File: config.mk
export PLATFORM = asap7
export DESIGN_NAME = multi_blink
export DESIGN_NICKNAME = d
export VERILOG_FILES = /design/src/rtl/multi_blink.sv
export SDC_FILE = /design/constraint.sdc
export NUM_CORES = 1
export LEC_CHECK = 0
export BUFFER_PORTS_ARGS = -buffer_cell BUFx3_ASAP7_75t_R
export CAP_MARGIN = 40
export CORE_UTILIZATION = 28
export CORNER = BC
export CTS_CLUSTER_DIAMETER = 30
export DETAILED_ROUTE_END_ITERATION = 16
export PLACE_DENSITY_LB_ADDON = 0.3
export SYNTH_ARGS = -nofsm -noshare
export SYNTH_HDL_FRONTEND = slang
export SYNTH_SLANG_ARGS = --single-unit
File: constraint.sdc
# times in ps, capacitances in fF
create_clock -name i_Clk -period 680 [get_ports i_Clk]
set_clock_uncertainty 20 [all_clocks]
set_input_delay 68 -clock i_Clk [delete_from_list [all_inputs] [get_ports i_Clk]]
set_output_delay 68 -clock i_Clk [all_outputs]
set_load 0.5 [all_outputs]
File: src/rtl/multi_blink.sv
// -----------------------------------------------------------------------------
// multi_blink
// Multi-channel programmable blink / PWM generator. Each channel owns a free
// running counter plus an active {period, high} pair. Host writes land in a
// per-channel shadow pair and reach the active pair only at an apply point:
// the channel's own wrap, a global i_Sync restart, or while the channel is
// disabled or parked at period 0. The waveform therefore never glitches in
// the middle of a period.
//
// Ports
//   i_Clk        board clock, rising edge
//   i_Rst_n      asynchronous active-low reset
//   i_Enable     per-channel run enable (level)
//   i_Sync       one-cycle pulse, restarts every enabled channel at phase 0
//   i_Wr_En      write strobe (one write per cycle, always accepted)
//   i_Wr_Ch      channel to write; values >= CHANNELS are ignored
//   i_Wr_Period  new period in cycles (0 parks the channel off)
//   i_Wr_High    new high time in cycles
//   o_LED        registered channel outputs
//   o_Wrap       one-cycle pulse on the first cycle of each new period
//   o_Pending    shadow write waiting to be applied
// -----------------------------------------------------------------------------
module multi_blink #(
    parameter int CHANNELS     = 4,
    parameter int CNT_WIDTH    = 25,
    parameter int RESET_PERIOD = 25000000,
    parameter int RESET_HIGH   = 12500000,
    parameter int CH_W         = (CHANNELS > 1) ? $clog2(CHANNELS) : 1
) (
    input  logic                 i_Clk,
    input  logic                 i_Rst_n,
    input  logic [CHANNELS-1:0]  i_Enable,
    input  logic                 i_Sync,
    input  logic                 i_Wr_En,
    input  logic [CH_W-1:0]      i_Wr_Ch,
    input  logic [CNT_WIDTH-1:0] i_Wr_Period,
    input  logic [CNT_WIDTH-1:0] i_Wr_High,
    output logic [CHANNELS-1:0]  o_LED,
    output logic [CHANNELS-1:0]  o_Wrap,
    output logic [CHANNELS-1:0]  o_Pending
);

    localparam logic [CNT_WIDTH-1:0] ZERO_C       = {CNT_WIDTH{1'b0}};
    localparam logic [CNT_WIDTH-1:0] ONE_C        = {{(CNT_WIDTH-1){1'b0}}, 1'b1};
    localparam logic [CNT_WIDTH-1:0] RST_PERIOD_C = CNT_WIDTH'(RESET_PERIOD);
    localparam logic [CNT_WIDTH-1:0] RST_HIGH_C   = CNT_WIDTH'(RESET_HIGH);

    genvar g;
    for (g = 0; g < CHANNELS; g = g + 1) begin : g_ch

        // Registered per-channel state
        logic [CNT_WIDTH-1:0] cnt_r;
        logic [CNT_WIDTH-1:0] act_period_r;
        logic [CNT_WIDTH-1:0] act_high_r;
        logic [CNT_WIDTH-1:0] pend_period_r;
        logic [CNT_WIDTH-1:0] pend_high_r;
        logic                 pend_flag_r;
        logic                 led_r;
        logic                 wrap_r;

        // Next-state terms
        logic                 en_s;
        logic                 wr_hit_s;
        logic                 idle_s;
        logic                 at_end_s;
        logic                 restart_s;
        logic                 apply_s;
        logic [CNT_WIDTH-1:0] src_period_s;
        logic [CNT_WIDTH-1:0] src_high_s;
        logic [CNT_WIDTH-1:0] period_next_s;
        logic [CNT_WIDTH-1:0] high_next_s;
        logic [CNT_WIDTH-1:0] cnt_next_s;
        logic                 pend_flag_next_s;
        logic                 led_next_s;
        logic                 wrap_next_s;

        // Decide apply point, post-apply config, next counter and next outputs
        always_comb begin
            en_s             = i_Enable[g];
            wr_hit_s         = 1'b0;
            idle_s           = 1'b0;
            at_end_s         = 1'b0;
            restart_s        = 1'b0;
            apply_s          = 1'b0;
            src_period_s     = pend_period_r;
            src_high_s       = pend_high_r;
            period_next_s    = act_period_r;
            high_next_s      = act_high_r;
            cnt_next_s       = ZERO_C;
            pend_flag_next_s = pend_flag_r;
            led_next_s       = 1'b0;
            wrap_next_s      = 1'b0;

            // Channel index compare also filters out-of-range selects
            if (i_Wr_En && (i_Wr_Ch == CH_W'(g))) begin
                wr_hit_s = 1'b1;
            end else begin
                wr_hit_s = 1'b0;
            end

            idle_s    = (act_period_r == ZERO_C);
            at_end_s  = en_s && !idle_s && (cnt_r == (act_period_r - ONE_C));
            restart_s = at_end_s || i_Sync;
            // A parked (period 0) or disabled channel sits on the apply point
            apply_s   = restart_s || !en_s || idle_s;

            // A same-cycle write overrides the older shadow contents
            if (wr_hit_s) begin
                src_period_s = i_Wr_Period;
                src_high_s   = i_Wr_High;
            end else begin
                src_period_s = pend_period_r;
                src_high_s   = pend_high_r;
            end

            if (apply_s) begin
                period_next_s    = src_period_s;
                high_next_s      = src_high_s;
                pend_flag_next_s = 1'b0;
            end else if (wr_hit_s) begin
                period_next_s    = act_period_r;
                high_next_s      = act_high_r;
                pend_flag_next_s = 1'b1;
            end else begin
                period_next_s    = act_period_r;
                high_next_s      = act_high_r;
                pend_flag_next_s = pend_flag_r;
            end

            // Leaving period 0 starts the new pattern at phase 0 without a wrap
            if (!en_s || (period_next_s == ZERO_C) || idle_s || restart_s) begin
                cnt_next_s = ZERO_C;
            end else begin
                cnt_next_s = cnt_r + ONE_C;
            end

            if (en_s && (period_next_s != ZERO_C)) begin
                led_next_s  = (cnt_next_s < high_next_s);
                wrap_next_s = restart_s && (cnt_next_s == ZERO_C);
            end else begin
                led_next_s  = 1'b0;
                wrap_next_s = 1'b0;
            end
        end

        // Channel state registers with asynchronous reset to the boot pattern
        always_ff @(posedge i_Clk or negedge i_Rst_n) begin
            if (!i_Rst_n) begin
                cnt_r         <= ZERO_C;
                act_period_r  <= RST_PERIOD_C;
                act_high_r    <= RST_HIGH_C;
                pend_period_r <= RST_PERIOD_C;
                pend_high_r   <= RST_HIGH_C;
                pend_flag_r   <= 1'b0;
                led_r         <= 1'b0;
                wrap_r        <= 1'b0;
            end else begin
                cnt_r         <= cnt_next_s;
                act_period_r  <= period_next_s;
                act_high_r    <= high_next_s;
                pend_period_r <= src_period_s;
                pend_high_r   <= src_high_s;
                pend_flag_r   <= pend_flag_next_s;
                led_r         <= led_next_s;
                wrap_r        <= wrap_next_s;
            end
        end

        assign o_LED[g]     = led_r;
        assign o_Wrap[g]    = wrap_r;
        assign o_Pending[g] = pend_flag_r;
    end

endmodule
File: asap7_excerpts/config.mk
# Excerpt of asap7/config.mk
# The design's config.mk overrides what is set with ?=.
export DONT_USE_CELLS          = *x1p*_ASAP7* *xp*_ASAP7*
export DONT_USE_CELLS          += SDF* ICG*
export IO_PLACER_H             ?= M4
export IO_PLACER_V             ?= M5
export PLACE_DENSITY ?= 0.60
export MIN_ROUTING_LAYER       ?= M2
export MIN_CLK_ROUTING_LAYER   ?= M4
export MAX_ROUTING_LAYER       ?= M7
File: asap7_excerpts/tech.lef
# Excerpt of asap7/lef/asap7_tech_1x_201209.lef
LAYER M1
  TYPE ROUTING ;
  DIRECTION VERTICAL ;
  PITCH 0.036 ;
  WIDTH 0.018 ;
END M1
LAYER M2
  TYPE ROUTING ;
  DIRECTION HORIZONTAL ;
  WIDTH 0.018 ;
  PITCH 0.045 0.036 ;
END M2
LAYER M3
  TYPE ROUTING ;
  DIRECTION VERTICAL ;
  PITCH 0.036 ;
  WIDTH 0.018 ;
END M3
LAYER M4
  TYPE ROUTING ;
  DIRECTION HORIZONTAL ;
  PITCH 0.048 ;
  WIDTH 0.024 ;
END M4
LAYER M5
  TYPE ROUTING ;
  DIRECTION VERTICAL ;
  PITCH 0.048 ;
  WIDTH 0.024 ;
END M5
LAYER M6
  TYPE ROUTING ;
  DIRECTION HORIZONTAL ;
  PITCH 0.064 ;
  WIDTH 0.032 ;
END M6
LAYER M7
  TYPE ROUTING ;
  DIRECTION VERTICAL ;
  PITCH 0.064 ;
  WIDTH 0.032 ;
  TYPE ROUTING ;
  DIRECTION VERTICAL ;
END M7
# Excerpt of asap7/lef/asap7sc7p5t_28_R_1x_220121a.lef
SITE asap7sc7p5t
  CLASS CORE ;
  SIZE 0.054 BY 0.270 ;
END asap7sc7p5t
File: asap7_excerpts/setRC.tcl
# Excerpt of asap7/setRC.tcl
# kohm/um and fF/um, for estimates until the routed wires are extracted.
set_layer_rc -layer M2 -resistance 4.62311E-02 -capacitance 1.84542E-01
set_layer_rc -layer M3 -resistance 3.63251E-02 -capacitance 1.53955E-01
set_layer_rc -layer M4 -resistance 2.03083E-02 -capacitance 1.89434E-01
set_layer_rc -layer M5 -resistance 1.93005E-02 -capacitance 1.71593E-01
set_layer_rc -layer M6 -resistance 1.18619E-02 -capacitance 1.76146E-01
set_layer_rc -layer M7 -resistance 1.25311E-02 -capacitance 1.47030E-01
set_wire_rc -signal -resistance 3.23151E-02 -capacitance 1.73323E-01
set_wire_rc -clock -resistance 5.13971E-02 -capacitance 1.44549E-01
File: asap7_excerpts/cells.lib
/* Parts of the Liberty data used for synthesis and timing (excerpt, values as in the source). It
   holds, for a selection of cell families, the type with the most total area after synthesis (run
   1). It also covers part of the worst setup path after layout (run 1). Delay tables are given for
   some arcs of that path, cut to the rows and columns near its slews and loads. Units and nominal
   conditions, the same in each file, are given once. Everything else is left out. */
/* asap7/lib/NLDM/asap7sc7p5t_INVBUF_RVT_FF_nldm_220122.lib.gz */
library (asap7sc7p5t_INVBUF_RVT_FF_nldm_211120) {
  delay_model : table_lookup;
  capacitive_load_unit (1,ff);
  leakage_power_unit : "1pW";
  time_unit : "1ps";
  voltage_unit : "1V";
  nom_temperature : 0;
  nom_voltage : 0.77;
  operating_conditions (PVT_0P77V_0C) {
    process : 1;
    temperature : 0;
    voltage : 0.77;
  }
  lu_table_template (delay_template_7x7_x1) {
    variable_1 : input_net_transition;
    variable_2 : total_output_net_capacitance;
  }
  cell (BUFx6f_ASAP7_75t_R) {
    area : 0.1458;
    pin (Y) {
      direction : output;
      function : "A";
      timing () {
        related_pin : "A";
        timing_sense : positive_unate;
        timing_type : combinational;
        cell_rise (delay_template_7x7_x1) {
          index_1 ("40, 80, 160");
          index_2 ("11.52, 23.04, 46.08, 92.16");
          values ( \
            "23.5191, 28.9429, 39.4394, 60.216", \
            "28.2278, 33.6601, 44.03, 64.9119", \
            "34.1025, 39.6278, 50.11, 70.8639" \
          );
        }
      }
    }
    pin (A) {
      direction : input;
      capacitance : 1.33316;
    }
  }
}
/* asap7/lib/NLDM/asap7sc7p5t_OA_RVT_FF_nldm_211120.lib.gz */
library (asap7sc7p5t_OA_RVT_FF_nldm_211120) {
  lu_table_template (delay_template_7x7_x1) {
    variable_1 : input_net_transition;
    variable_2 : total_output_net_capacitance;
  }
  cell (OA21x2_ASAP7_75t_R) {
    area : 0.10206;
    leakage_power () {
      value : 118.393;
    }
    pin (Y) {
      direction : output;
      function : "(A1 * B) + (A2 * B)";
      timing () {
        related_pin : "A2";
        timing_sense : positive_unate;
        timing_type : combinational;
        cell_rise (delay_template_7x7_x1) {
          index_1 ("40, 80");
          index_2 ("1.44, 2.88, 5.76");
          values ( \
            "23.0486, 25.6471, 30.0836", \
            "27.9889, 30.6304, 35.08" \
          );
        }
      }
    }
    pin (A1) {
      direction : input;
      capacitance : 0.618357;
    }
    pin (A2) {
      direction : input;
      capacitance : 0.64849;
    }
    pin (B) {
      direction : input;
      capacitance : 0.636321;
    }
  }
}
/* asap7/lib/NLDM/asap7sc7p5t_SIMPLE_RVT_FF_nldm_211120.lib.gz */
library (asap7sc7p5t_SIMPLE_RVT_FF_nldm_250407) {
  lu_table_template (delay_template_7x7) {
    variable_1 : input_net_transition;
    variable_2 : total_output_net_capacitance;
  }
  cell (AND5x1_ASAP7_75t_R) {
    area : 0.11664;
    pin (Y) {
      direction : output;
      function : "(A * B * C * D * E)";
      timing () {
        related_pin : "E";
        timing_sense : positive_unate;
        timing_type : combinational;
        cell_rise (delay_template_7x7) {
          index_1 ("10, 20, 40, 80");
          index_2 ("5.76, 11.52");
          values ( \
            "43.8972, 59.8088", \
            "44.9093, 60.8201", \
            "46.409, 62.3741", \
            "48.3382, 64.4848" \
          );
        }
      }
    }
    pin (A) {
      direction : input;
      capacitance : 0.565781;
    }
    pin (B) {
      direction : input;
      capacitance : 0.521039;
    }
    pin (C) {
      direction : input;
      capacitance : 0.519626;
    }
    pin (D) {
      direction : input;
      capacitance : 0.519304;
    }
    pin (E) {
      direction : input;
      capacitance : 0.560405;
    }
  }
  cell (NAND2x1_ASAP7_75t_R) {
    area : 0.08748;
    cell_leakage_power : 73.0228;
    leakage_power () {
      value : 73.0228;
    }
    pin (Y) {
      direction : output;
      function : "(!A) + (!B)";
    }
    pin (A) {
      direction : input;
      capacitance : 1.07898;
    }
    pin (B) {
      direction : input;
      capacitance : 1.08055;
    }
  }
  cell (NAND2x2_ASAP7_75t_R) {
    area : 0.1458;
    pin (Y) {
      direction : output;
      function : "(!A) + (!B)";
      timing () {
        related_pin : "B";
        timing_sense : negative_unate;
        timing_type : combinational;
        cell_rise (delay_template_7x7) {
          index_1 ("80, 160");
          index_2 ("11.52, 23.04");
          values ( \
            "42.9056, 61.3501", \
            "58.3301, 82.613" \
          );
        }
      }
    }
    pin (A) {
      direction : input;
      capacitance : 2.09909;
    }
    pin (B) {
      direction : input;
      capacitance : 2.22176;
    }
  }
  cell (OR5x1_ASAP7_75t_R) {
    area : 0.11664;
    pin (Y) {
      direction : output;
      function : "(A) + (B) + (C) + (D) + (E)";
      timing () {
        related_pin : "B";
        timing_sense : positive_unate;
        timing_type : combinational;
        cell_fall (delay_template_7x7) {
          index_1 ("5, 10, 20");
          index_2 ("5.76, 11.52, 23.04");
          values ( \
            "44.4365, 59.1657, 86.4458", \
            "45.3924, 60.125, 87.4072", \
            "47.469, 62.2066, 89.4968" \
          );
        }
      }
    }
    pin (A) {
      direction : input;
      capacitance : 0.56734;
    }
    pin (B) {
      direction : input;
      capacitance : 0.522478;
    }
    pin (C) {
      direction : input;
      capacitance : 0.520474;
    }
    pin (D) {
      direction : input;
      capacitance : 0.52088;
    }
    pin (E) {
      direction : input;
      capacitance : 0.561649;
    }
  }
  cell (XOR2x2_ASAP7_75t_R) {
    area : 0.16038;
    pin (Y) {
      direction : output;
      function : "(A * !B) + (!A * B)";
      timing () {
        related_pin : "B";
        timing_sense : non_unate;
        timing_type : combinational;
        cell_fall (delay_template_7x7) {
          index_1 ("20, 40, 80");
          index_2 ("1.44, 2.88, 5.76");
          values ( \
            "22.293, 24.8665, 29.104", \
            "26.215, 28.8467, 33.1533", \
            "32.0822, 34.8474, 39.2838" \
          );
        }
      }
    }
    pin (A) {
      direction : input;
      capacitance : 0.995826;
    }
    pin (B) {
      direction : input;
      capacitance : 1.08174;
    }
  }
}
/* asap7/lib/NLDM/asap7sc7p5t_SEQ_RVT_FF_nldm_220123.lib */
library (asap7sc7p5t_SEQ_RVT_FF_nldm_220123) {
  lu_table_template (delay_template_7x7) {
    variable_1 : input_net_transition;
    variable_2 : total_output_net_capacitance;
  }
  cell (DFFASRHQNx1_ASAP7_75t_R) {
    area : 0.37908;
    leakage_power () {
      value : 190.671;
    }
    pin (QN) {
      direction : output;
      function : "IQN";
      timing () {
        related_pin : "CLK";
        timing_sense : non_unate;
        timing_type : rising_edge;
        cell_rise (delay_template_7x7) {
          index_1 ("10, 20, 40");
          index_2 ("5.76, 11.52, 23.04");
          values ( \
            "57.5094, 74.0094, 104.727", \
            "60.2201, 76.7139, 107.432", \
            "64.1477, 80.6348, 111.372" \
          );
        }
      }
    }
    pin (CLK) {
      direction : input;
      capacitance : 0.503152;
    }
    pin (D) {
      direction : input;
      capacitance : 0.623429;
    }
    pin (RESETN) {
      direction : input;
      capacitance : 0.802909;
    }
    pin (SETN) {
      direction : input;
      capacitance : 1.16446;
    }
    ff (IQN,IQNN) {
      clear : "!SETN";
      clocked_on : "CLK";
      next_state : "!D";
      preset : "!RESETN";
    }
  }
}
## After elaboration in Yosys (flattened, before gate mapping)

Cells that the tools add are included.

- $add $sub $neg: 8
- Order comparisons: 4
- Equal/unequal tests: 7
- Muxes and demuxes: 40
- Reduce and logical (&&, ||, !) cells: 73

Operators by type and width:

| cell | number |
|---|---|
| $mux 25 | 20 |
| $logic_not 25->1 | 12 |
| $add 25x1->25 const B | 4 |
| $eq 25x25->1 | 4 |
| $lt 25x25->1 | 4 |
| $reduce_bool 25->1 | 4 |
| $sub 25x1->25 const B | 4 |
| $logic_or 1x1->1 | 24 |
| $logic_and 1x1->1 | 20 |
| $mux 1 | 20 |
| $logic_not 1->1 | 8 |
| $reduce_bool 2->1 | 4 |
| $eq 2x2->1 const B | 2 |
| $eq 2x1->1 const B | 1 |
| $logic_not 2->1 | 1 |

- Bits in registers: 512
- Input port bits: 60
- Output and inout port bits: 12
- Logic and storage cells: 164

## Depth between registers and ports, before layout

Gate-level depths: netlist (run 1).

- Depth after elaboration: 16
- Mapped depth: 18
- Depth with buffers taken out: 15

## Least setup slack after synthesis (run 1)

No wires, ideal clock.

- Path type: flip-flop to flip-flop
- Start: register g_ch[3].act_period_r[7]
- End: register g_ch[3].led_r
- Setup time: 5.9 ps
- Arrival time: 423.6 ps
- Data required time: 654.1 ps
- Slack: 230.4 ps
- Cell stages (with the launch flop): 15
- Buffers on the path: 1
- Clock period less this slack: 449.6 ps
- Cells stage by stage: DFFASRHQNx1 > AND4x1 > AND2x4 > AND5x1 > XNOR2x2 > OR5x1 > OR5x1 > BUFx6f > AND3x1 > AO21x2 > OR4x1 > OR5x1 > OR5x1 > AND4x1 > OA211x2

- Word-level cells in the longest chain between the ends: 15
- Elaborated cells on any way between the ends: 20
- Classes of those cells: 1 x add/sub; 1 x order compare; 1 x eq/ne; 4 x mux; 13 x reduce/logical

Ends and longest elaborated chain:

| item | line | source |
|---|---|---|
| from (decl) | 53 | `logic [CNT_WIDTH-1:0] act_period_r;` |
| from (signal assigned) | 159 | `act_period_r <= period_next_s;` |
| parallel branches: the longest is 6 deep, another holds $sub 25x1->25 | - |  |
| $logic_or 1x1->1 * | 105 | `apply_s = restart_s \|\| !en_s \|\| idle_s;` |
| $mux 25 * | 116 | `if (apply_s) begin` |
| named net g_ch[3].period_next_s[0] | 70 | `logic [CNT_WIDTH-1:0] period_next_s;` |
| $logic_not 25->1 | 131 | `if (!en_s \|\| (period_next_s == ZERO_C) \|\| idle_s \|\| restart_s) begin` |
| $logic_or 1x1->1 (3 in a row) | 131 |  |
| $mux 25 | 131 |  |
| $lt 25x25->1 | 138 | `led_next_s = (cnt_next_s < high_next_s);` |
| $mux 1 * | 137 | `if (en_s && (period_next_s != ZERO_C)) begin` |
| named net g_ch[3].led_next_s | 74 | `logic led_next_s;` |
| to (signal assigned) | 164 | `led_r <= led_next_s;` |
| to (decl) | 58 | `logic led_r;` |

Mark *: on every way through the listed nets, which the timed path passes.
A chain may end at the register's enable or synchronous reset.

## Worst setup path in the final report (run 1)

- Start: register g_ch[0].act_period_r[0]
- End: register g_ch[0].led_r

- Word-level cells in the longest chain between the ends: 15
- Elaborated cells on any way between the ends: 20
- Classes of those cells: 1 x add/sub; 1 x order compare; 1 x eq/ne; 4 x mux; 13 x reduce/logical

Ends and longest elaborated chain:

| item | line |
|---|---|
| from (decl) | 53 |
| from (signal assigned) | 159 |
| parallel branches: the longest is 14 deep, another holds $sub 25x1->25 | - |
| $mux 1 * | 137 |
| named net g_ch[0].led_next_s | 74 |
| to (signal assigned) | 164 |
| to (decl) | 58 |

Marked as above.

## Cells and area after synthesis (run 1), for the excerpt's cell types

Cells by type:

| cell type | number | area (um^2) |
|---|---|---|
| DFFASRHQNx1 | 512 | 194.089 |
| NAND2x1 | 306 | 26.769 |
| OA21x2 | 225 | 22.964 |
| XOR2x2 | 106 | 17.000 |
| AND5x1 | 46 | 5.365 |
| OR5x1 | 34 | 3.966 |
| NAND2x2 | 4 | 0.583 |
| BUFx6f | 3 | 0.437 |
| types not in the excerpt (40) | 1769 | 167.743 |
| all cells | 3005 | 438.916 |

## Slew, load and delay along the final worst setup path (run 1)

With extracted wires. A load is pins plus wire; the timer also models wire resistance, so a delay can differ from the table's value at that load.

- Path type: flip-flop to flip-flop
- Clock arrival at the launching flip-flop: 82.7 ps

Arc by arc:

| cell type | timing arc | transitions | wire delay to the input (ps) | input transition (ps) | load capacitance (fF) | arc delay (ps) | arrival at the output (ps) |
|---|---|---|---|---|---|---|---|
| DFFASRHQNx1 | CLK->QN | rise->rise | 0.0 | 14.0 | 8.19 | 65.1 | 147.8 |
| AND3x1 | C->Y | rise->rise | 1.3 | 59.7 | 9.55 | 46.7 | 195.8 |
| AND3x1 | A->Y | rise->rise | 1.7 | 63.8 | 3.80 | 35.8 | 233.3 |
| AND5x1 | E->Y | rise->rise | 0.4 | 28.4 | 2.26 | 35.8 | 269.5 |
| XOR2x2 | B->Y | rise->fall | 0.1 | 21.6 | 0.79 | 21.4 | 291.0 |
| OR4x1 | B->Y | fall->fall | 0.1 | 6.9 | 1.03 | 25.3 | 316.4 |
| OR5x1 | B->Y | fall->fall | 0.1 | 11.5 | 18.67 | 73.3 | 389.9 |
| NAND2x2 | B->Y | fall->rise | 2.4 | 108.2 | 22.11 | 63.3 | 455.6 |
| BUFx6f | A->Y | rise->rise | 1.9 | 99.9 | 34.78 | 31.1 | 488.6 |
| OA21x2 | A2->Y | rise->rise | 22.1 | 79.4 | 1.59 | 28.2 | 538.9 |
| AND5x1 | E->Y | rise->rise | 0.0 | 10.7 | 2.08 | 33.7 | 572.7 |
| NAND3x1 | A->Y | rise->fall | 0.4 | 20.1 | 1.58 | 10.3 | 583.4 |
| OR3x1 | C->Y | fall->fall | 0.4 | 14.9 | 1.96 | 25.5 | 609.3 |
| NAND3x1 | B->Y | fall->rise | 0.1 | 15.0 | 1.70 | 15.2 | 624.7 |
| AOI211x1 | B->Y | rise->fall | 0.3 | 20.2 | 0.76 | 10.5 | 635.5 |

- Arrival time: 635.6 ps
- Data required time: 732.6 ps
- Slack: 97.1 ps

==> metrics.txt, run 1 <==
crit-path max cell delay=73 ps; CP max-delay cell=OR5x1; # H-tree levels=1; status=finished, final reports clean; drt initial violations=787; Peak VDD IR=2.57 mV; largest net degree at the start of global routing=91; Post-Syn Area=439 µm²; WS Path Type=reg2reg; RSZ-0062 raised after global routing=no; Fin. Hold Viols=0; largest fanout on the critical path=30; area of the core=1560 µm²; Hold Crit Class=in2reg; Critical Path Start Type=flop; beginning of the worst register-to-register path=g_ch[0].act_period_r[0]$_DFF_PN0_; Pins Over Slew Limit=0; Reg2Reg Capture Point=g_ch[0].led_r$_DFF_PN0_; #FFs+latches synth=512; Min-Delay Endpoint=g_ch[3].pend_high_r[19]$_DFF_PN1_; pwr dens=5920 nW/µm²; reg-to-reg slack, setup=97 ps; CTS tree=done; clock-pin slew on the worst setup and hold paths=20 ps; Initial Util=28.2%; die height=41.6 µm; share of the synthesized area in the top cell type=44.2%; antenna-violating nets left=0; Final Util=31.2%; Post-Layout Cell Count=3,947; hold depth=3; Max-cap violations=0; total CTS buffers=28; Yosys top cell by area=DFFASRHQNx1; layout cell share with drive strength beyond 1=25.9%; Multi-input gate area=218 µm²; sequential fraction of the synthesis area=44.2%; Area Growth Syn to Fin=10.9%; worst skew pair latency=84 ps; static leakage=245 nW; arrival time of the worst setup path=636 ps; Detailed Place HPWL=7810 µm; Clock Root Buffer=BUFx8; Die Area=1730 µm²; cell count of the worst reg-to-reg path=14; Slew Limit Headroom=0.532%; n_diodes=0; dpl ws=118 ps; placed cell count=3,793; top cells by area, synth=DFFASRHQNx1, NAND2x1, OA21x2; site row count=146; Initial DRT Pass Iterations=4; worst slew pin tran=318 ps; Final setup violation count=0; Cells after Synth=3,005; Fin Setup TNS=0 ps; total design power=0.00288 W; Die Width=41.6 µm; sequential cell area=194 µm²; Worst Hold Launch=i_Wr_High[19]; Critical Path Start=g_ch[0].act_period_r[0]$_DFF_PN0_; prevailing post-synth register cell=DFFASRHQNx1; syn avg cell area=0.146 µm²; I/O Pins=72; warnings from Yosys=1; count of cell types in the netlist=48; fillers=7,121; crit-path cells=AND3x1 > AND3x1 > AND5x1 > XOR2x2 > OR4x1 > OR5x1 > NAND2x2 > BUFx6f > OA21x2 > AND5x1 > NAND3x1 > OR3x1 > NAND3x1 > AOI211x1; DR vias=30,500; RePlAce Congestion=0.573; Max Root-Sink Buffers=3; gr ovfl total=0; fraction of registers with async set/reset=100%; Period minus WS final=583 ps; first-pass GRT wire length=16,300 µm; fin crit share=85.7%; number of global-route vias before repair=25,900; PortBufs=71; Req. time, crit path=733 ps; clk sinks=512; GRT Total Usage=7.63%; Setup WS post-layout=97.1 ps; CP Depth=14; Worst path top cell family by delay=simple AND/OR/NAND/NOR gates; most frequent cells in the layout=DFFASRHQNx1, TIEHIx1, NAND2x1; crit end category=flop; WP buf/inv=1; Remaining DRCs=0; final wirelength=11,200 µm; Final nets=3,620; wire per inst=2.85 µm; number of setup buffers added after CTS=0; vias per inst=7.73; Fmax=1.72 GHz
## state kept, by name, summed over array words and instances (netlist names)
register / cells
g_ch.act_high_r: 100
g_ch.pend_period_r: 100
g_ch.pend_high_r: 100
g_ch.pend_flag_r: 4
g_ch.wrap_r: 4
g_ch.led_r: 4
g_ch.cnt_r: 100
g_ch.act_period_r: 100
## cells by family (layout without fill, tap and decap cells)
kind of cell	after synthesis	after routing	share of synthesized area [%]
xor+xnor	231	231	8.44
compound gates	675	675	17.0
fa+ha+maj	28	28	0.837
other cells	1	512	0.00997
buf+inv	466	531	6.08
simple gates	1092	1092	23.4
flops	512	512	44.2
## worst reg2reg max path, delay by kind of cell (launching register included)
| kind | cells | stage delay, ps |
|---|---|---|
| DFF | 1 | 65 |
| xor gates and xnor gates | 1 | 22 |
| and+or+nand+nor | 10 | 372 |
| buffers and inverters | 1 | 33 |
| AOI/OAI and AO/OA | 2 | 61 |
## area by class of cell
cell class	instances	area share, %
clock inverter	7	0.120
timing repair buffer	209	3.65
sequential	512	39.9
tap	366	2.19
inverter	271	2.43
tie	512	4.60
clock buffer	44	2.32
multi-input combinational	2026	44.8
## synth_stat cells, types with 5 or more instances
cell type and n:
NAND3x1 24, AO31x2 7, AO221x1 9, AND3x1 187, AND5x1 46, INVx1 271, NOR3x1 11, OAI21x1 126
AO21x1 164, BUFx2 167, AO32x1 10, AOI22x1 5, AND4x1 87, OR4x1 33, NAND2x1 306, OR5x1 34
AOI21x1 46, OA211x2 32, OA21x2 225, DFFASRHQNx1 512, XOR2x2 106, AOI221x1 6, AO22x1 8, XNOR2x2 124
MAJx2 28, AOI211x1 13, OR2x2 45, OAI22x1 6, NOR2x1 104, BUFx3 24, OR3x1 138, AND2x2 67
## metal layers
layer,GRT usage [%],wire length (µm),up-vias
M1,-,-,10900
M2,19.7,4730,18200
M3,15.3,5460,1392
M4,1.36,888,98
M5,0.829,173,0
M6,0,0,0
M7,0,0,-
## worst max path at each step
stage,end,slack (ps)
after floorplan,g_ch[3].led_r$_DFF_PN0_,230
after global placement,g_ch[0].led_r$_DFF_PN0_,124
after detailed placement,g_ch[0].led_r$_DFF_PN0_,118
after CTS,g_ch[0].led_r$_DFF_PN0_,106
after global routing,g_ch[0].led_r$_DFF_PN0_,80
final,g_ch[0].led_r$_DFF_PN0_,97
## metrics by stage
stage	instance area, µm²	hold WS [ps]
floorplan	461	16.0
global placement	467	17.7
detailed placement	467	17.8
CTS	486	0.0229
global route	487	0.276
finish	487	0.999
## power breakdown
part	internal [W]	total [W]	leakage [nW]	switching (W)
Sequential	0.00112	0.00125	60.3	0.000131
Combinational	0.000355	0.000740	173	0.000385
Clock	0.000472	0.000888	11.5	0.000416
Total	0.00195	0.00288	245	0.000932
## repair_timing
item | 4_1_cts | 5_1_grt
gates resized for setup | 0 | 0
hold buffers | 100 | 2
endpoints found under the hold margin | 253 | 2
No activity file was read; power rests on OpenSTA's default activity.
==> run 2, diff against run 1 <==
--- a/config.mk
+++ b/config.mk
@@ -12,6 +12,7 @@
 export CTS_CLUSTER_DIAMETER = 30
 export DETAILED_ROUTE_END_ITERATION = 16
 export PLACE_DENSITY_LB_ADDON = 0.3
+export REMOVE_ABC_BUFFERS = 1
 export SYNTH_ARGS = -nofsm -noshare
 export SYNTH_HDL_FRONTEND = slang
 export SYNTH_SLANG_ARGS = --single-unit
==> run 2 against run 1 <==
First-iteration DRC count shrank 6.7%. Wire length shrank 1.6%. Non-clock buffer count rose by 17. Sequential power is essentially flat. Sequential share of layout area shrank 0.21 points. Fmax rose by 4.7%. Global-route usage fell by 0.11 points. Final cell count rose by 0.48%. Core utilization increased by 0.16 points. Register-to-register slack gained 26 ps. Setup slack improved by 26 ps. Critical path type unchanged. Largest cell class unchanged.
==> metrics.txt, run 2 (synthesis gave the netlist of run 1 again) <==
status=finished, final reports clean; worst skew pair latency=80 ps (-3 ps); Clock Root Buffer=BUFx8; beginning of the worst register-to-register path=g_ch[1].act_period_r[2]$_DFF_PN0_; Worst path top cell family by delay=simple AND/OR/NAND/NOR gates; final wirelength=11,100 µm (-1.6%); static leakage=247 nW (+0.87%); DR vias=30,400 (-0.46%); placed cell count=3,801 (+0.21%); # H-tree levels=1 (unchanged); Reg2Reg Capture Point=g_ch[1].led_r$_DFF_PN0_; area of the core=1560 µm² (unchanged); clock-pin slew on the worst setup and hold paths=17 ps (-3 ps); I/O Pins=72 (unchanged); gr ovfl total=0 (unchanged); drt initial violations=734 (-6.7%); crit end category=flop; fin crit share=81.9% (-3.9 points); Max-cap violations=0 (unchanged); GRT Total Usage=7.53% (-0.11 points); Req. time, crit path=725 ps (-8 ps); Pins Over Slew Limit=0 (unchanged); Die Area=1730 µm² (unchanged); Crit path top cell by count=OR5x1; total CTS buffers=29 (+3.6%); Critical Path Start Type=flop; Final nets=3,638 (+0.50%); WP buf/inv=0 (-1); clk sinks=512 (unchanged); site row count=146 (unchanged); antenna-violating nets left=0 (unchanged); arrival time of the worst setup path=601 ps (-34 ps); Peak VDD IR=2.80 mV (+9.2%); Critical Path Start=g_ch[1].act_period_r[2]$_DFF_PN0_; Remaining DRCs=0 (unchanged); Post-Layout Cell Count=3,966 (+0.48%); crit path to=g_ch[1].led_r$_DFF_PN0_; RSZ-0062 raised after global routing=no; n_diodes=0 (unchanged); CTS tree=done; most frequent cells in the layout=DFFASRHQNx1, TIEHIx1, NAND2x1; Slew Limit Headroom=34.6% (+34 points); reg-to-reg slack, setup=123 ps (+26 ps); CP max-delay cell=AND4x1; # resized after CTS=0 (unchanged); layout cell share with drive strength beyond 1=26.3% (+0.39 points); worst slew pin tran=209 ps (-109 ps); Period minus WS final=557 ps (-26.2 ps); vias per inst=7.66 (-0.94%); Initial DRT Pass Iterations=4 (unchanged); WS Path Type=reg2reg; Area Growth Syn to Fin=11.5%; Initial Util=28.2% (unchanged); PortBufs=71 (unchanged); Fmax=1.80 GHz (+4.7%); wire per inst=2.79 µm (-2.1%); Die Width=41.6 µm (unchanged); pwr dens=5890 nW/µm² (-0.52%); cell count of the worst reg-to-reg path=13 (-1); die height=41.6 µm (unchanged); Final setup violation count=0 (unchanged); RePlAce Congestion=0.558 (-2.6%); Hold Crit Class=in2reg; largest net degree at the start of global routing=81 (-11%); Max Root-Sink Buffers=3 (unchanged); Fin Setup TNS=0 ps (unchanged); largest fanout on the critical path=43 (+43%); crit-path max cell delay=68 ps (-5 ps); Detailed Place HPWL=7650 µm (-2.0%); crit-path cells=AND4x1 > NAND3x1 > OR5x1 > AND2x2 > OR5x1 > OA31x2 > AND2x2 > AND5x1 > OAI22x1 > OR5x1 > AND3x1 > AND3x1 > AO21x1; Fin. Hold Viols=0 (unchanged); CP Depth=13 (-1); first-pass GRT wire length=16,200 µm (-1.1%); number of global-route vias before repair=26,000 (+0.37%)
[run 2: report_power, final]
group	switching, W	internal (W)
sequential	0.000128	0.00112
combinational	0.000385	0.000358
clock	0.000437	0.000453
[run 2: worst min path at each step]
| stage | start | end | slack (ps) | cells after the start |
|---|---|---|---|---|
| final | i_Wr_Period[11] | g_ch[3].pend_period_r[11]$_DFF_PN1_ | 5 | 3 |
| after global routing | i_Wr_Period[11] | g_ch[3].pend_period_r[11]$_DFF_PN1_ | 1 | 3 |
| after CTS | i_Wr_High[22] | g_ch[3].pend_high_r[22]$_DFF_PN0_ | 0.01 | 3 |
| after detailed placement | g_ch[0].act_high_r[0]$_DFF_PN0_ | g_ch[0].act_high_r[0]$_DFF_PN0_ | 18 | 1 |
| after global placement | g_ch[0].act_high_r[0]$_DFF_PN0_ | g_ch[0].act_high_r[0]$_DFF_PN0_ | 18 | 1 |
| after floorplan | g_ch[3].act_high_r[0]$_DFF_PN0_ | g_ch[3].act_high_r[0]$_DFF_PN0_ | 16 | 1 |
[run 2: timing repair]
item / in CTS / in global routing
setup buffers: 0 / 0
hold endpoints to repair: 268 / 0
hold buffers: 112 / 0
[run 2: cell type report]
type / count / area (µm²)
fillers: 7174 / 1070
multi-input cells: 2026 / 218
flip-flops and latches: 512 / 194
tie cells: 512 / 22.4
repair buffers: 226 / 19.8
inverters: 271 / 11.9
well taps: 366 / 10.7
clock buffers: 39 / 10.5
clock inverters: 14 / 1.87
[run 2: tightest hold or removal path, cell delays in order]
cell,delay (ps)
BUFx2,10
BUFx3,16
OA21x2,21
[run 2: stage by stage]
| stage | instance area, µm² | total power [W] | hold WS, ps | util (%) | setup slack [ps] |
|---|---|---|---|---|---|
| 6_report | 489 | 0.00288 | 5.46 | 31.4 | 123 |
| 5_1_grt | 489 | 0.00297 | 1.09 | 31.4 | 116 |
| 4_1_cts | 489 | 0.00290 | 0.0136 | 31.4 | 128 |
| 3_5_place_dp | 469 | 0.00200 | 18.3 | 30.1 | 137 |
| 3_3_place_gp | 467 | 0.00199 | 17.9 | 30.0 | 142 |
| 2_1_floorplan | 446 | 0.00186 | 16.0 | - | 73.0 |
[run 2: routing by layer]
layer / vias up / global-route usage [%] / routed length (µm)
M1: 10900 / - / -
M2: 18100 / 18.6 / 4610
M3: 1300 / 15.8 / 5590
M4: 107 / 1.18 / 719
M5: 0 / 0.866 / 149
M6: 0 / 0 / 0
M7: - / 0 / 0
==> run 3, diff against run 2 <==
==> constraint.sdc (replaced) <==
# times in ps, capacitances in fF
create_clock -name i_Clk -period 465 [get_ports i_Clk]
set_clock_uncertainty 20 [all_clocks]
set_input_delay 46.5 -clock i_Clk [delete_from_list [all_inputs] [get_ports i_Clk]]
set_output_delay 46.5 -clock i_Clk [all_outputs]
set_load 0.5 [all_outputs]
==> run 3 against run 2 <==
Core utilization is 1.4 points higher. Combinational power grew 68%. Fmax is 21% higher. Via count is 3.2% higher. Setup slack worse by 120 ps. Largest power group unchanged.
==> metrics.txt, run 3 (synthesis gave the netlist of run 1 again) <==
crit end category=flop; Hold Crit Class=in2reg; number of global-route vias before repair=27,300 (+4.8%); fin crit share=98.7% (+17 points); Fin. Hold Viols=0 (unchanged); Critical Path Start Type=flop; total CTS buffers=28 (-3.4%); # H-tree levels=1 (unchanged); M4 Resource Use GR=1.03% (-0.15 points); Peak VDD IR=4.93 mV (+76%); total design power=0.00431 W (+50%); cell count of the worst reg-to-reg path=14 (+1); worst slew pin tran=248 ps (+38.4 ps); Setup WS post-layout=6.09 ps (-117 ps); reg-to-reg slack, setup=6 ps (-117 ps); beginning of the worst register-to-register path=g_ch[0].act_period_r[10]$_DFF_PN0_; Final setup violation count=0 (unchanged); Clock Root Buffer=BUFx8; Initial DRT Pass Iterations=4 (unchanged); Final nets=3,908 (+7.4%); crit path to=g_ch[0].wrap_r$_DFF_PN0_; sequential cell area=194 µm² (unchanged); Fin Hold WS=4.69 ps (-0.769 ps); GRT Total Usage=7.70% (+0.18 points); area of the core=1560 µm² (unchanged); fillers=7,292 (+1.6%); final instance area=511 µm² (+4.5%); Max Root-Sink Buffers=3 (unchanged); worst skew pair latency=81 ps (about the same); Pins Over Slew Limit=0 (unchanged); I/O Pins=72 (unchanged); DP Area=483 µm² (+3.0%); vias per inst=7.40 (-3.4%); M2 usage=19.5% (+0.90 points); M3 Use GR=15.8% (about the same); DR vias=31,300 (+3.2%); final wirelength=11,300 µm (+2.2%); clock-pin slew on the worst setup and hold paths=14 ps (-3 ps); layout cell share with drive strength beyond 1=31.5% (+5.3 points); Fmax=2.18 GHz (+21%); Slew Limit Headroom=22.7% (-12 points); RSZ-0062 raised after global routing=yes; Area Growth Syn to Fin=16.5%; Req. time, crit path=520 ps (-204 ps); arrival time of the worst setup path=514 ps (-87 ps); Multi-input gate area=218 µm² (about the same); status=finished, final reports clean; Period minus WS final=459 ps (-97.8 ps); Remaining DRCs=0 (unchanged); Top Usage Layer GRT=M2; die height=41.6 µm (unchanged); Die Area=1730 µm² (unchanged); Detailed Place HPWL=8070 µm (+5.5%); dpl ws=11.2 ps (-126 ps); Critical Path Start=g_ch[0].act_period_r[10]$_DFF_PN0_; RePlAce Congestion=0.570 (+2.1%); CTS tree=done; largest net degree at the start of global routing=97 (+20%); static leakage=267 nW (+8.1%); Max-cap violations=0 (unchanged); gr ovfl total=0 (unchanged); most frequent cells in the layout=DFFASRHQNx1, TIEHIx1, NAND2x1; clk sinks=512 (unchanged); Die Width=41.6 µm (unchanged); n_diodes=0 (unchanged); PortBufs=71 (unchanged); antenna-violating nets left=0 (unchanged); first-pass GRT wire length=16,500 µm (+2.4%); WS Path Type=reg2reg; Reg2Reg Capture Point=g_ch[0].wrap_r$_DFF_PN0_; pwr dens=8430 nW/µm² (+43%); largest fanout on the critical path=18 (-58%); Initial Util=28.2% (unchanged); wire per inst=2.67 µm (-4.3%); site row count=146 (unchanged); hold depth=4 (+1); drt initial violations=668 (-9.0%)
==> run 3: changes by cell type in the layout (fill, tap and decap cells not counted), sizes merged <==
cell | previous run | this run
BUF | 265 | 539
INV | 283 | 281
CKINVDC | 2 | 0
==> run 3: worst min path at each step <==
stage	from	to	slack [ps]
6_report	i_Wr_High[12]	g_ch[0].pend_high_r[12]$_DFF_PN1_	5
2_1_floorplan	i_Rst_n	g_ch[0].act_high_r[10]$_DFF_PN1_	0.7
3_3_place_gp	g_ch[0].act_high_r[0]$_DFF_PN0_	g_ch[0].act_high_r[0]$_DFF_PN0_	19
4_1_cts	i_Wr_Period[13]	g_ch[3].pend_period_r[13]$_DFF_PN1_	0.0003
3_5_place_dp	g_ch[0].act_high_r[0]$_DFF_PN0_	g_ch[0].act_high_r[0]$_DFF_PN0_	19
5_1_grt	i_Wr_Period[13]	g_ch[3].pend_period_r[13]$_DFF_PN1_	2
==> run 3: through the flow <==
stage / setup TNS, ps / std cells / util, %
3_5_place_dp: 0 / 3957 / 31.0
5_1_grt: -1.49 / 4236 / 32.8
6_report: 0 / 4236 / 32.8
4_1_cts: 0 / 4234 / 32.8
2_1_floorplan: -3367 / 3321 / -
3_3_place_gp: 0 / 3957 / 31.0
==> run 3: layer usage <==
layer  up-vias  part of all wire, %  routed length (µm)
M1       11400                    -                   -
M2       18400                   42                4760
M3        1336                   49                5570
M4         132                  6.9                 781
M5           0                  1.7                 197
M6           0                    0                   0
M7           -                    0                   0
==> run 3: power by group <==
part	internal, W	leakage (nW)	total, W	switching [W]
Sequential	0.00164	60.3	0.00178	0.000140
Clock	0.000671	11.4	0.00129	0.000614
Combinational	0.000611	195	0.00125	0.000638
Total	0.00292	267	0.00431	0.00139
==> run 3: layout make-up <==
cell class | count | share of cell area (%)
Timing Repair Buffer | 497 | 8.28
Inverter | 271 | 2.32
Multi-Input combinational cell | 2026 | 42.7
Clock buffer | 42 | 2.13
Clock inverter | 10 | 0.174
Sequential cell | 512 | 37.9
Tap cell | 366 | 2.09
Tie cell | 512 | 4.38
==> run 3: worst max-delay path: stages, from the launching register on <==
cell and delay, ps:
DFFASRHQNx1 43, AND4x1 31, AND2x2 29, AND5x1 37, XOR2x2 22, OR4x1 27, OR5x2 45, NAND2x2 21
BUFx4f 25, OA21x2 24, AND5x1 33, NAND2x1 10, OR3x1 29, OA211x2 30, BUFx2 14
==> run 3: repair_timing <==
action                                  in CTS  in global routing
hold buffers                               225                  0
setup buffers                                0                  2
endpoints found under the hold margin      517                  0
endpoints found under the setup margin       0                  5
